File: src/rtl/alu_ctrl_seq.sv
`default_nettype none
// ============================================================================
//  Module   : alu_ctrl_seq
//  Purpose  : Registered EX-stage ALU control unit. Decodes alu_op/fn into an
//             ALU operation code, sequences multi-cycle MULT/DIV operations
//             with a busy counter, and drives the pipeline stall, the mult/div
//             start pulse and the HI/LO write enable.
//  Ports    : clk         in   clock, rising edge
//             rst_n       in   asynchronous active-low reset
//             valid_in    in   alu_op/fn valid this cycle
//             alu_op      in   [1:0] main-decoder op class
//             fn          in   [5:0] instruction funct field
//             flush       in   synchronous pipeline flush / abort
//             alu_control out  [ALU_CTRL_W-1:0] registered ALU operation code
//             valid_out   out  1-cycle pulse per accepted op
//             md_start    out  1-cycle pulse starting the mult/div unit
//             stall       out  high while a mult/div op occupies the unit
//             hilo_we     out  1-cycle HI/LO write enable at md completion
//             illegal     out  unsupported funct with alu_op=10 (with valid_out)
//  Revision : 1.0  initial release
// ============================================================================
module alu_ctrl_seq #(
  parameter int ALU_CTRL_W = 4,
  parameter int MD_LATENCY = 32
) (
  input  logic                  clk,
  input  logic                  rst_n,
  input  logic                  valid_in,
  input  logic [1:0]            alu_op,
  input  logic [5:0]            fn,
  input  logic                  flush,
  output logic [ALU_CTRL_W-1:0] alu_control,
  output logic                  valid_out,
  output logic                  md_start,
  output logic                  stall,
  output logic                  hilo_we,
  output logic                  illegal
);

  localparam logic [3:0] c_and   = 4'd0;
  localparam logic [3:0] c_or    = 4'd1;
  localparam logic [3:0] c_add   = 4'd2;
  localparam logic [3:0] c_sub   = 4'd3;
  localparam logic [3:0] c_slt   = 4'd4;
  localparam logic [3:0] c_nor   = 4'd5;
  localparam logic [3:0] c_xor   = 4'd6;
  localparam logic [3:0] c_sll   = 4'd7;
  localparam logic [3:0] c_srl   = 4'd8;
  localparam logic [3:0] c_sra   = 4'd9;
  localparam logic [3:0] c_mult  = 4'd10;
  localparam logic [3:0] c_multu = 4'd11;
  localparam logic [3:0] c_div   = 4'd12;
  localparam logic [3:0] c_divu  = 4'd13;

  // Counter is loaded with MD_LATENCY-1 so that it reaches zero in the last
  // busy cycle; 8 bits cover the full legal latency range.
  localparam logic [7:0] c_md_init = 8'(MD_LATENCY - 1);

  typedef enum logic [0:0] {
    ST_IDLE = 1'b0,
    ST_RUN  = 1'b1
  } state_t;

  state_t                r_state;
  state_t                w_state_nxt;
  logic [7:0]            r_cnt;
  logic [7:0]            w_cnt_nxt;
  logic [ALU_CTRL_W-1:0] r_ctrl;
  logic [ALU_CTRL_W-1:0] w_ctrl_nxt;
  logic                  r_valid;
  logic                  w_valid_nxt;
  logic                  r_md_start;
  logic                  w_md_start_nxt;
  logic                  r_stall;
  logic                  w_stall_nxt;
  logic                  r_hilo_we;
  logic                  w_hilo_we_nxt;
  logic                  r_illegal;
  logic                  w_illegal_nxt;

  logic [3:0]            w_code;
  logic                  w_is_md;
  logic                  w_bad_fn;

  // ---------------------------------------------------------------------------
  // Decode
  // ---------------------------------------------------------------------------
  always_comb begin
    w_code   = c_add;
    w_is_md  = 1'b0;
    w_bad_fn = 1'b0;
    unique case (alu_op)
      2'b00: w_code = c_add;
      2'b01: w_code = c_sub;
      2'b11: w_code = c_or;
      2'b10: begin
        case (fn)
          6'h20, 6'h21: w_code = c_add;
          6'h22, 6'h23: w_code = c_sub;
          6'h24:        w_code = c_and;
          6'h25:        w_code = c_or;
          6'h26:        w_code = c_xor;
          6'h27:        w_code = c_nor;
          6'h2A:        w_code = c_slt;
          6'h00:        w_code = c_sll;
          6'h02:        w_code = c_srl;
          6'h03:        w_code = c_sra;
          6'h18: begin w_code = c_mult;  w_is_md = 1'b1; end
          6'h19: begin w_code = c_multu; w_is_md = 1'b1; end
          6'h1A: begin w_code = c_div;   w_is_md = 1'b1; end
          6'h1B: begin w_code = c_divu;  w_is_md = 1'b1; end
          default: begin
            w_code   = c_add;
            w_bad_fn = 1'b1;
          end
        endcase
      end
      default: w_code = c_add;
    endcase
  end

  // ---------------------------------------------------------------------------
  // Next-state and next-output logic. All outputs are registered, so each
  // value computed here is what the block presents in the following cycle.
  // ---------------------------------------------------------------------------
  always_comb begin
    w_state_nxt    = r_state;
    w_cnt_nxt      = r_cnt;
    w_ctrl_nxt     = r_ctrl;
    w_valid_nxt    = 1'b0;
    w_md_start_nxt = 1'b0;
    w_stall_nxt    = 1'b0;
    w_hilo_we_nxt  = 1'b0;
    w_illegal_nxt  = 1'b0;
    unique case (r_state)
      ST_IDLE: begin
        if (valid_in && !flush) begin
          w_ctrl_nxt    = ALU_CTRL_W'(w_code);
          w_valid_nxt   = 1'b1;
          w_illegal_nxt = w_bad_fn;
          if (w_is_md) begin
            w_state_nxt    = ST_RUN;
            w_cnt_nxt      = c_md_init;
            w_md_start_nxt = 1'b1;
            w_stall_nxt    = 1'b1;
          end
        end
      end
      ST_RUN: begin
        // valid_in is ignored here: upstream is stalled and holds its inputs.
        if (flush) begin
          w_state_nxt = ST_IDLE;
          w_cnt_nxt   = 8'd0;
        end else if (r_cnt == 8'd0) begin
          w_state_nxt = ST_IDLE;
        end else begin
          w_cnt_nxt   = r_cnt - 8'd1;
          w_stall_nxt = 1'b1;
          // hilo_we is registered, so it is raised one cycle ahead: it shows
          // up in the cycle where the counter reads zero.
          w_hilo_we_nxt = (r_cnt == 8'd1);
        end
      end
      default: w_state_nxt = ST_IDLE;
    endcase
  end

  always_ff @(posedge clk or negedge rst_n) begin
    if (!rst_n) begin
      r_state    <= ST_IDLE;
      r_cnt      <= 8'd0;
      r_ctrl     <= '0;
      r_valid    <= 1'b0;
      r_md_start <= 1'b0;
      r_stall    <= 1'b0;
      r_hilo_we  <= 1'b0;
      r_illegal  <= 1'b0;
    end else begin
      r_state    <= w_state_nxt;
      r_cnt      <= w_cnt_nxt;
      r_ctrl     <= w_ctrl_nxt;
      r_valid    <= w_valid_nxt;
      r_md_start <= w_md_start_nxt;
      r_stall    <= w_stall_nxt;
      r_hilo_we  <= w_hilo_we_nxt;
      r_illegal  <= w_illegal_nxt;
    end
  end

  assign alu_control = r_ctrl;
  assign valid_out   = r_valid;
  assign md_start    = r_md_start;
  assign stall       = r_stall;
  assign hilo_we     = r_hilo_we;
  assign illegal     = r_illegal;

endmodule
`default_nettype wire

File: config.mk
export PLATFORM = asap7
export DESIGN_NAME = alu_ctrl_seq
export DESIGN_NICKNAME = d
export VERILOG_FILES = /design/src/rtl/alu_ctrl_seq.sv
export SDC_FILE = /design/constraint.sdc
export NUM_CORES = 1
export LEC_CHECK = 0
export ABC_AREA = 1
export CAP_MARGIN = 5
export CORE_ASPECT_RATIO = 0.8
export CORE_MARGIN = 1
export CORE_UTILIZATION = 45
export CORNER = BC
export CTS_CLUSTER_DIAMETER = 5
export DETAILED_ROUTE_END_ITERATION = 8
export DONT_BUFFER_PORTS = 1
export PLACE_DENSITY_LB_ADDON = 0.3
export SYNTH_ARGS = -nofsm -noshare
export SYNTH_HDL_FRONTEND = slang
export SYNTH_SLANG_ARGS = --single-unit
File: constraint.sdc
# times in ps, capacitances in fF
create_clock -name clk -period 230 [get_ports clk]
set_clock_uncertainty 5 [all_clocks]
set_input_delay 34.5 -clock clk [delete_from_list [all_inputs] [get_ports clk]]
set_output_delay 34.5 -clock clk [all_outputs]
set_load 0.5 [all_outputs]
Word-level counts from Yosys, hierarchy flattened. Cells that the tools add are included.

Add/sub/neg operators: 1. Eq/ne operators: 22. Multiplexer cells: 24. Bitwise operators: 1. Reduce and logical (&&, ||, !) cells: 10.

Operators with widths (number): == test 6 bit, second input constant (9); case mux 4 bit (13 select lines) (1); two-way mux 8 bit (4); == test 6 x 5 -> 1 bit, second input constant (4); two-way mux 1 bit (16); case mux 4 bit (4 select lines) (1); case mux 8 bit (2 select lines) (1); OR reduction 16 bit (1); == test 6 x 2 -> 1 bit, second input constant (2); == test 8 x 1 -> 1 bit, second input constant (1); zero test 8 bit (1); subtractor 8 x 1 -> 8 bit, second input constant (1); zero test 6 bit (1); == test 2 bit, second input constant (2); != test 2 bit, second input constant (2); OR reduction 4 bit (1); != test 3 bit, second input constant (1); AND reduction 3 bit (1); == test 2 x 1 -> 1 bit, second input constant (1); zero test 2 bit (1); case mux 1 bit (2 select lines) (1); AND reduction 2 bit (1); OR reduction 2 bit (1); logical AND 1 bit (1); other kinds (2) (2).

Flip-flop bits (word level): 17. Output and inout bits: 9.

Depth between registers and ports, before layout. Gate-level depths: netlist of run 1.

Depth in word-level cells: 7. Depth in mapped cells: 8. Gate-level depth less buffers: 8.

Worst setup path after synthesis of run 1. No wires, ideal clock.

Path type: reg2reg. From: reg, netlist name stall. To: reg r_cnt[0]. Library setup time: 14.7 ps. Arrival time: 157.9 ps. Required time: 210.3 ps. Setup slack: 52.4 ps. Stages on the path, launching flop included: 7. Buffers on the path: 1. Period minus slack after synthesis: 177.6 ps. Cell sequence: DFFASRHQNx1 -> AND3x1 -> BUFx6f -> AND2x4 -> NAND2x2 -> NAND2x2 -> OA21x2.

RTL lines: end signal, assigned (line 180) `r_cnt <= w_cnt_nxt;`; end, declared (line 66) `logic [7:0] r_cnt;`.

Worst setup path in the final report of run 1.
From: reg r_cnt[2]. To: reg r_cnt[0].

Word-level cells in the longest chain between the ends: 3.

Ends and longest elaborated chain: zero test 8 bit (line 154) `end else if (r_cnt == 8'd0) begin`; != test 3 bit (no source line); AND reduction 3 bit (no source line).

No other way between the ends. A chain may end at the register's enable or synchronous reset.

==> impl_metrics.toml, run 1 <==
[status]
run_status = "finished, final reports clean"

[synthesis]
synth_seq_area_share_pct = 36.6
syn_inst = 139
synth_largest_area_cell = "DFFASRHQNx1_ASAP7_75t_R"
yosys.area.top_type_share_pct = 36.6
syn_area_um2 = 17.6
most_frequent_cell_after_synthesis = "INVx1_ASAP7_75t_R"
async_reset_ff_share_pct = 100
ys.flop_type = "DFFASRHQNx1_ASAP7_75t_R"
synth_cell_types = 26
synthesized_flop_and_latch_total = 17
postSynthAreaPerCell_um2 = 0.127
top_post_synthesis_cells_by_area = "DFFASRHQNx1_ASAP7_75t_R, NOR2x1_ASAP7_75t_R, INVx1_ASAP7_75t_R"
post_synth_most_frequent_cells = "INVx1_ASAP7_75t_R, DFFASRHQNx1_ASAP7_75t_R, NOR2x1_ASAP7_75t_R"
yosysWarnings = 1

[worst_setup_path]
timing.critical_path.slowest_stage_cell = "DFFASRHQNx1_ASAP7_75t_R"
critical-path-max-stage-delay_ps = 58
setup.reg_to_reg.worst_slack_ps = 46
worst_setup_path_end_kind = "flip-flop"
cpMostUsedCell = "NAND2x2_ASAP7_75t_R"
worstPathArrival_ps = 199
critical_path.cell_chain = "AND4x2 > NAND2x2 > OAI21x1 > NAND2x2 > OA21x2"
critPathKind = "reg -> reg"
cp_top_family = "simple AND/OR/NAND/NOR gates"
critical_path.max_fanout = 7
crit_path_buffers_inverters = 0
worstPathRequired_ps = 246
crit_path_start_kind = "flip-flop"

[pwr]
cellPowerDensity_nw_per_um2 = 15000
netSwitchingPower_uw = 104
netSwitchingFraction_pct = 34.5
share_clk_of_total_power_pct = 28.0
internal_power_uw = 197
static-leakage-power_uw = 0.0102
share_comb_of_total_power_pct = 34.0
vdd_ir_drop_max_v = 0.00495
total_power_uw = 301
sequential_fraction_of_design_power_pct = 38.0

[floorplanning]
num_io_pins = 21
fp.coreArea_um2 = 37.3
start_util_pct = 47.1
die_area_um2 = 68.3
fp.dieW_um = 8.99
chipHeight_um = 7.59
floorplan_row_count = 20

[detailed_routing]
route.m4.wl_um = 29
m3WireLength_um = 132
antenna_violating_nets_post_route = 0
detailed_routing_iterations_pass_1 = 3
routedLengthm2_um = 115
via_count = 1174
postRouteWirelength_um = 290
drc_violation_count_after_routing = 0
drt_first_iter_violations = 34
vias_per_cell = 5.78
route.detailed.wl_per_inst_um = 1.43

[cts]
deepest_level_of_the_cts_h_tree = 1
postCtsResizedCells = 0
cts_tree = "done"
cts.clk_slew.worst_paths_ps = 23
cts.sinks = 17
postCtsSetupBuffers = 0
clk_path_buf_depth = 2
cts_made_buffers = 3
cts.root.buffer_cell = "BUFx2_ASAP7_75t_R"
clk_latency_ps = 33

[sta]
timing_max_transition_violations_final = 0
setup_repair_after_global_routing_missed_its_margin = "false"
worstMarginPinSlew_ps = 58.2
minimum_clock_period_after_layout_ps = 184
setup_viol = 0
post-route-period-util_pct = 79.8
maxClockFrequency_ghz = 5.45
finalHoldViolations = 0
final_tns_setup_ps = 0
max-slew-margin-rel_pct = 81.8

[hold_path]
hold_path_class = "in -> reg"

[global_route]
grt_use_m2_pct = 13.7
grt_first_pass_wirelength_um = 497
globalRoute.busiestLayer = "M2"
grt_pass1_vias = 1171
use_m4_pct = 2.29
overflow = 0
global_route.usage.m3_pct = 10.2
grt_max_degree = 18
globalRouteTotalUtil_pct = 5.67

[place]
dp.final_hpwl_um = 237
placed_area_um2 = 19.3
io_buffer_count = 0
gp_congestion = 0.522

[run]
drv_cap = 0

[finish]
drive_above_1_share_pct = 22.1
antenna_cells_inserted = 0
area_growth_pct = 14.0
post_route_standard_cell_area_excluding_fillers_um2 = 20.1
nNetsFinal = 176
==> power by group through the flow <==
stage	combinational [uW]	clock, uW	sequential [uW]
2_1_floorplan	98.2	0	114
3_3_place_gp	98.3	0	117
3_5_place_dp	98.9	0	116
4_1_cts	103	85.0	114
5_1_grt	107	88.5	115
6_report	103	84.2	114
==> flip-flops by register name, summed over array words and instances, names as in the netlist <==
| signal | cells |
|---|---|
| stall | 1 |
| alu_control | 4 |
| valid_out | 1 |
| r_cnt | 8 |
| md_start | 1 |
| illegal | 1 |
| hilo_we | 1 |
==> worst reg2reg max path: stages, from the launching register on <==
cell	delay, ps
DFFASRHQNx1_ASAP7_75t_R	58
AND4x2_ASAP7_75t_R	28
NAND2x2_ASAP7_75t_R	14
OAI21x1_ASAP7_75t_R	18
NAND2x2_ASAP7_75t_R	25
OA21x2_ASAP7_75t_R	23
==> cell type report <==
type | count | area, um2
Fill cell | 213 | 17.3
Multi-Input combinational cell | 87 | 9.26
Sequential cell | 17 | 6.44
Inverter | 31 | 1.44
Tap cell | 40 | 1.17
Tie cell | 17 | 0.744
Timing Repair Buffer | 7 | 0.554
Clock buffer | 4 | 0.452
==> layout by cell type (no fill, tap or decap), drive strengths merged, types with 2 or more instances in the layout <==
cell and n:
INV 31, NOR2 17, DFFASRHQN 17, TIEHI 17, NAND2 15, BUF 11, OAI21 9, AO21 8
AOI21 7, OA21 7, AND3 5, NAND3 5, AND2 5, AND4 3, XOR2 2
==> cells by family (layout without fill, tap and decap cells) <==
logic type,count (synthesis),in the layout,synth area share [%]
flops,17,17,36.6
compound gates,33,33,20.0
buf+inv,34,42,10.5
xor+xnor,3,3,2.73
other cells,1,17,0.249
simple gates,51,51,29.9
==> timing repair <==
item                                    4_1_cts  5_1_grt
endpoints found under the setup margin        0        0
hold buffers                                  4        0
hold endpoints to repair                     19        0
==> final timing paths <==
kind,startpoint,to,cells after the start
hold reg to reg,r_cnt[5],r_cnt[5],1
setup / recovery,r_cnt[2],r_cnt[0],5
min in group asynchronous,rst_n,r_cnt[4],2
max in group asynchronous,rst_n,alu_control[2],2
hold / removal,fn[3],illegal,1
setup reg to reg,r_cnt[2],r_cnt[0],5
==> metrics by stage <==
stage          cells  worst slack (ps)  util [%]  hold slack [ps]
5_1_grt          203              40.8      53.8            0.384
6_report         203              46.4      53.8             2.32
4_1_cts          203              46.8      53.8             1.63
2_1_floorplan    155              52.4         -             12.6
3_5_place_dp     195              50.4      51.8             12.9
3_3_place_gp     195              55.1      51.8             13.0
==> routing by layer <==
metal	vias up	share of wire, %
M1	465	-
M2	632	40
M3	63	46
M4	14	10
M5	0	4.5
M6	0	0
M7	-	0
No activity file was read; power rests on OpenSTA's default activity.
==> run 2, diff against run 1 <==
- clock period: 230 -> 190 ps (I/O delays scaled with it)
==> run 2 against run 1 <==
  * Critical path depth is 1 higher
  * Core utilization is 1.3 points higher
  * Worst hold slack better by 0.32 ps
  * Cell count is 3.0% higher
  * Clock power is 19% higher
  * Global-route usage is 0.50 points lower
==> impl_metrics.toml, run 2 (synthesis results as in run 1) <==
[cts]
cts_tree = "done"
cts.sinks = 17
deepest_level_of_the_cts_h_tree = 1
clk_path_buf_depth = 2
clk_latency_ps = 33
postCtsResizedCells = 0
cts.clk_slew.worst_paths_ps = 21
cts_made_buffers = 3
cts.root.buffer_cell = "BUFx2_ASAP7_75t_R"

[finish]
nNetsFinal = 182
layout.cells.most_common_list = "INVx1_ASAP7_75t_R, NOR2x1_ASAP7_75t_R, DFFASRHQNx1_ASAP7_75t_R, TIEHIx1_ASAP7_75t_R"
antenna_cells_inserted = 0
finish.utilization_pct = 55.0
area_growth_pct = 16.7
largest-register = "r_cnt"
largest_register_ff_count = 8
commonest_non_fill_non_tap_cell_in_the_layout = "INVx1_ASAP7_75t_R"
drive_above_1_share_pct = 24.9

[global_route]
grt_pass1_vias = 1146
grt_first_pass_wirelength_um = 459
globalRouteTotalUtil_pct = 5.17
overflow = 0
grt_max_degree = 18

[detailed_routing]
routedLengthm2_um = 103
m3WireLength_um = 122
route.m4.wl_um = 29
via_count = 1168
route.detailed.wl_per_inst_um = 1.27
vias_per_cell = 5.59
postRouteWirelength_um = 265
antenna_violating_nets_post_route = 0
drt_first_iter_violations = 12
detailed_routing_iterations_pass_1 = 2
drc_violation_count_after_routing = 0

[pwr]
netSwitchingPower_uw = 124
sequential_fraction_of_design_power_pct = 36.6
vdd_ir_drop_max_v = 0.00505
share_comb_of_total_power_pct = 36.2
cellPowerDensity_nw_per_um2 = 18000
share_clk_of_total_power_pct = 27.2
internal_power_uw = 244
netSwitchingFraction_pct = 33.8
static-leakage-power_uw = 0.0105

[place]
dp.final_hpwl_um = 224
gp_congestion = 0.518
dp_worst_setup_slack_ps = 20.5
io_buffer_count = 0

[sta]
final_tns_setup_ps = 0
finalHoldViolations = 0
max-slew-margin-rel_pct = 83.4
maxClockFrequency_ghz = 5.82
post-route-period-util_pct = 90.4
setup_repair_after_global_routing_missed_its_margin = "false"
setup_viol = 0
timing_max_transition_violations_final = 0
final_critical_path_setup_slack_ps = 18.3
worstMarginPinSlew_ps = 53.3
minimum_clock_period_after_layout_ps = 172

[worst_setup_path]
critical_path.cell_chain = "AND4x2 > NAND2x2 > OAI21x1 > NAND2x2 > NAND2x2 > OAI21x1"
worstPathRequired_ps = 216
critPathLaunch = "r_cnt[5]"
worstPathArrival_ps = 197
cpMostUsedCell = "NAND2x2_ASAP7_75t_R"
critical-path-max-stage-delay_ps = 54
crit_path_start_kind = "flip-flop"
r2r-start = "r_cnt[5]"
cp_top_family = "simple AND/OR/NAND/NOR gates"
worst_setup_path_end_kind = "flip-flop"
critical_path.max_fanout = 7
timing.critical_path.slowest_stage_cell = "DFFASRHQNx1_ASAP7_75t_R"
crit_path_buffers_inverters = 0
critPathKind = "reg -> reg"

[floorplanning]
chipHeight_um = 7.59
fp.dieW_um = 8.99
start_util_pct = 47.1
fp.coreArea_um2 = 37.3
die_area_um2 = 68.3
num_io_pins = 21
floorplan_row_count = 20

[hold_path]
hold_path.startpoint = "flush"
hold_path_class = "in -> reg"

[status]
run_status = "finished, final reports clean"

[run]
drv_cap = 0
-- run 2: changes by cell type in the layout (fill, tap and decap cells not counted) --
cell,delta
BUFx2_ASAP7_75t_R,+4
BUFx3_ASAP7_75t_R,+2
-- run 2: per-stage QoR --
step	hold WS (ps)	cell area, um2	std cells	power (uW)
after global routing	1.41	20.5	209	381
final	2.63	20.5	209	369
after CTS	0.897	20.5	209	371
after global placement	7.03	19.5	197	263
after floorplan	6.60	18.3	155	257
after detailed placement	7.01	19.5	197	264
-- run 2: final timing paths --
check,slack (ps),end,cells after the start
worst max-delay path,18,r_cnt[5],6
worst min-delay path,3,r_cnt[7],3
min in group asynchronous,5,valid_out,2
max in group asynchronous,162,r_cnt[6],2
worst min register to register,40,r_cnt[5],1
worst max register to register,18,r_cnt[5],6
-- run 2: power by group through the flow --
stage          Clock (uW)  Combinational (uW)  Sequential [uW]
2_1_floorplan           0                 119              138
3_3_place_gp            0                 125              138
3_5_place_dp            0                 126              138
4_1_cts               102                 134              135
5_1_grt               106                 139              136
6_report              100                 133              135
-- run 2: per-layer routing --
| metal | global-route usage (%) | vias up | part of all wire, % |
|---|---|---|---|
| M6 | 0 | 0 | 0 |
| M1 | - | 477 | - |
| M3 | 10.0 | 59 | 46 |
| M2 | 11.6 | 618 | 39 |
| M4 | 2.29 | 14 | 11 |
| M5 | 1.40 | 0 | 4.2 |
| M7 | 0 | - | 0 |
-- run 2: worst register-to-register path, stage by stage (launching register included) --
cell and delay [ps]:
DFFASRHQNx1_ASAP7_75t_R 54, AND4x2_ASAP7_75t_R 33, NAND2x2_ASAP7_75t_R 9, OAI21x1_ASAP7_75t_R 21, NAND2x2_ASAP7_75t_R 22, NAND2x2_ASAP7_75t_R 16, OAI21x1_ASAP7_75t_R 9
-- run 2: final cells by class --
class | count | area [um2]
fill | 191 | 16.8
multi-input combinational | 87 | 9.26
sequential | 17 | 6.44
inverter | 31 | 1.44
tap | 40 | 1.17
timing repair buffer | 13 | 1.02
tie | 17 | 0.744
clock buffer | 4 | 0.452
-- run 2: what timing repair did --
action	in CTS	in global routing
setup buffers	0	0
hold buffers	8	0
endpoints found under the hold margin	22	0
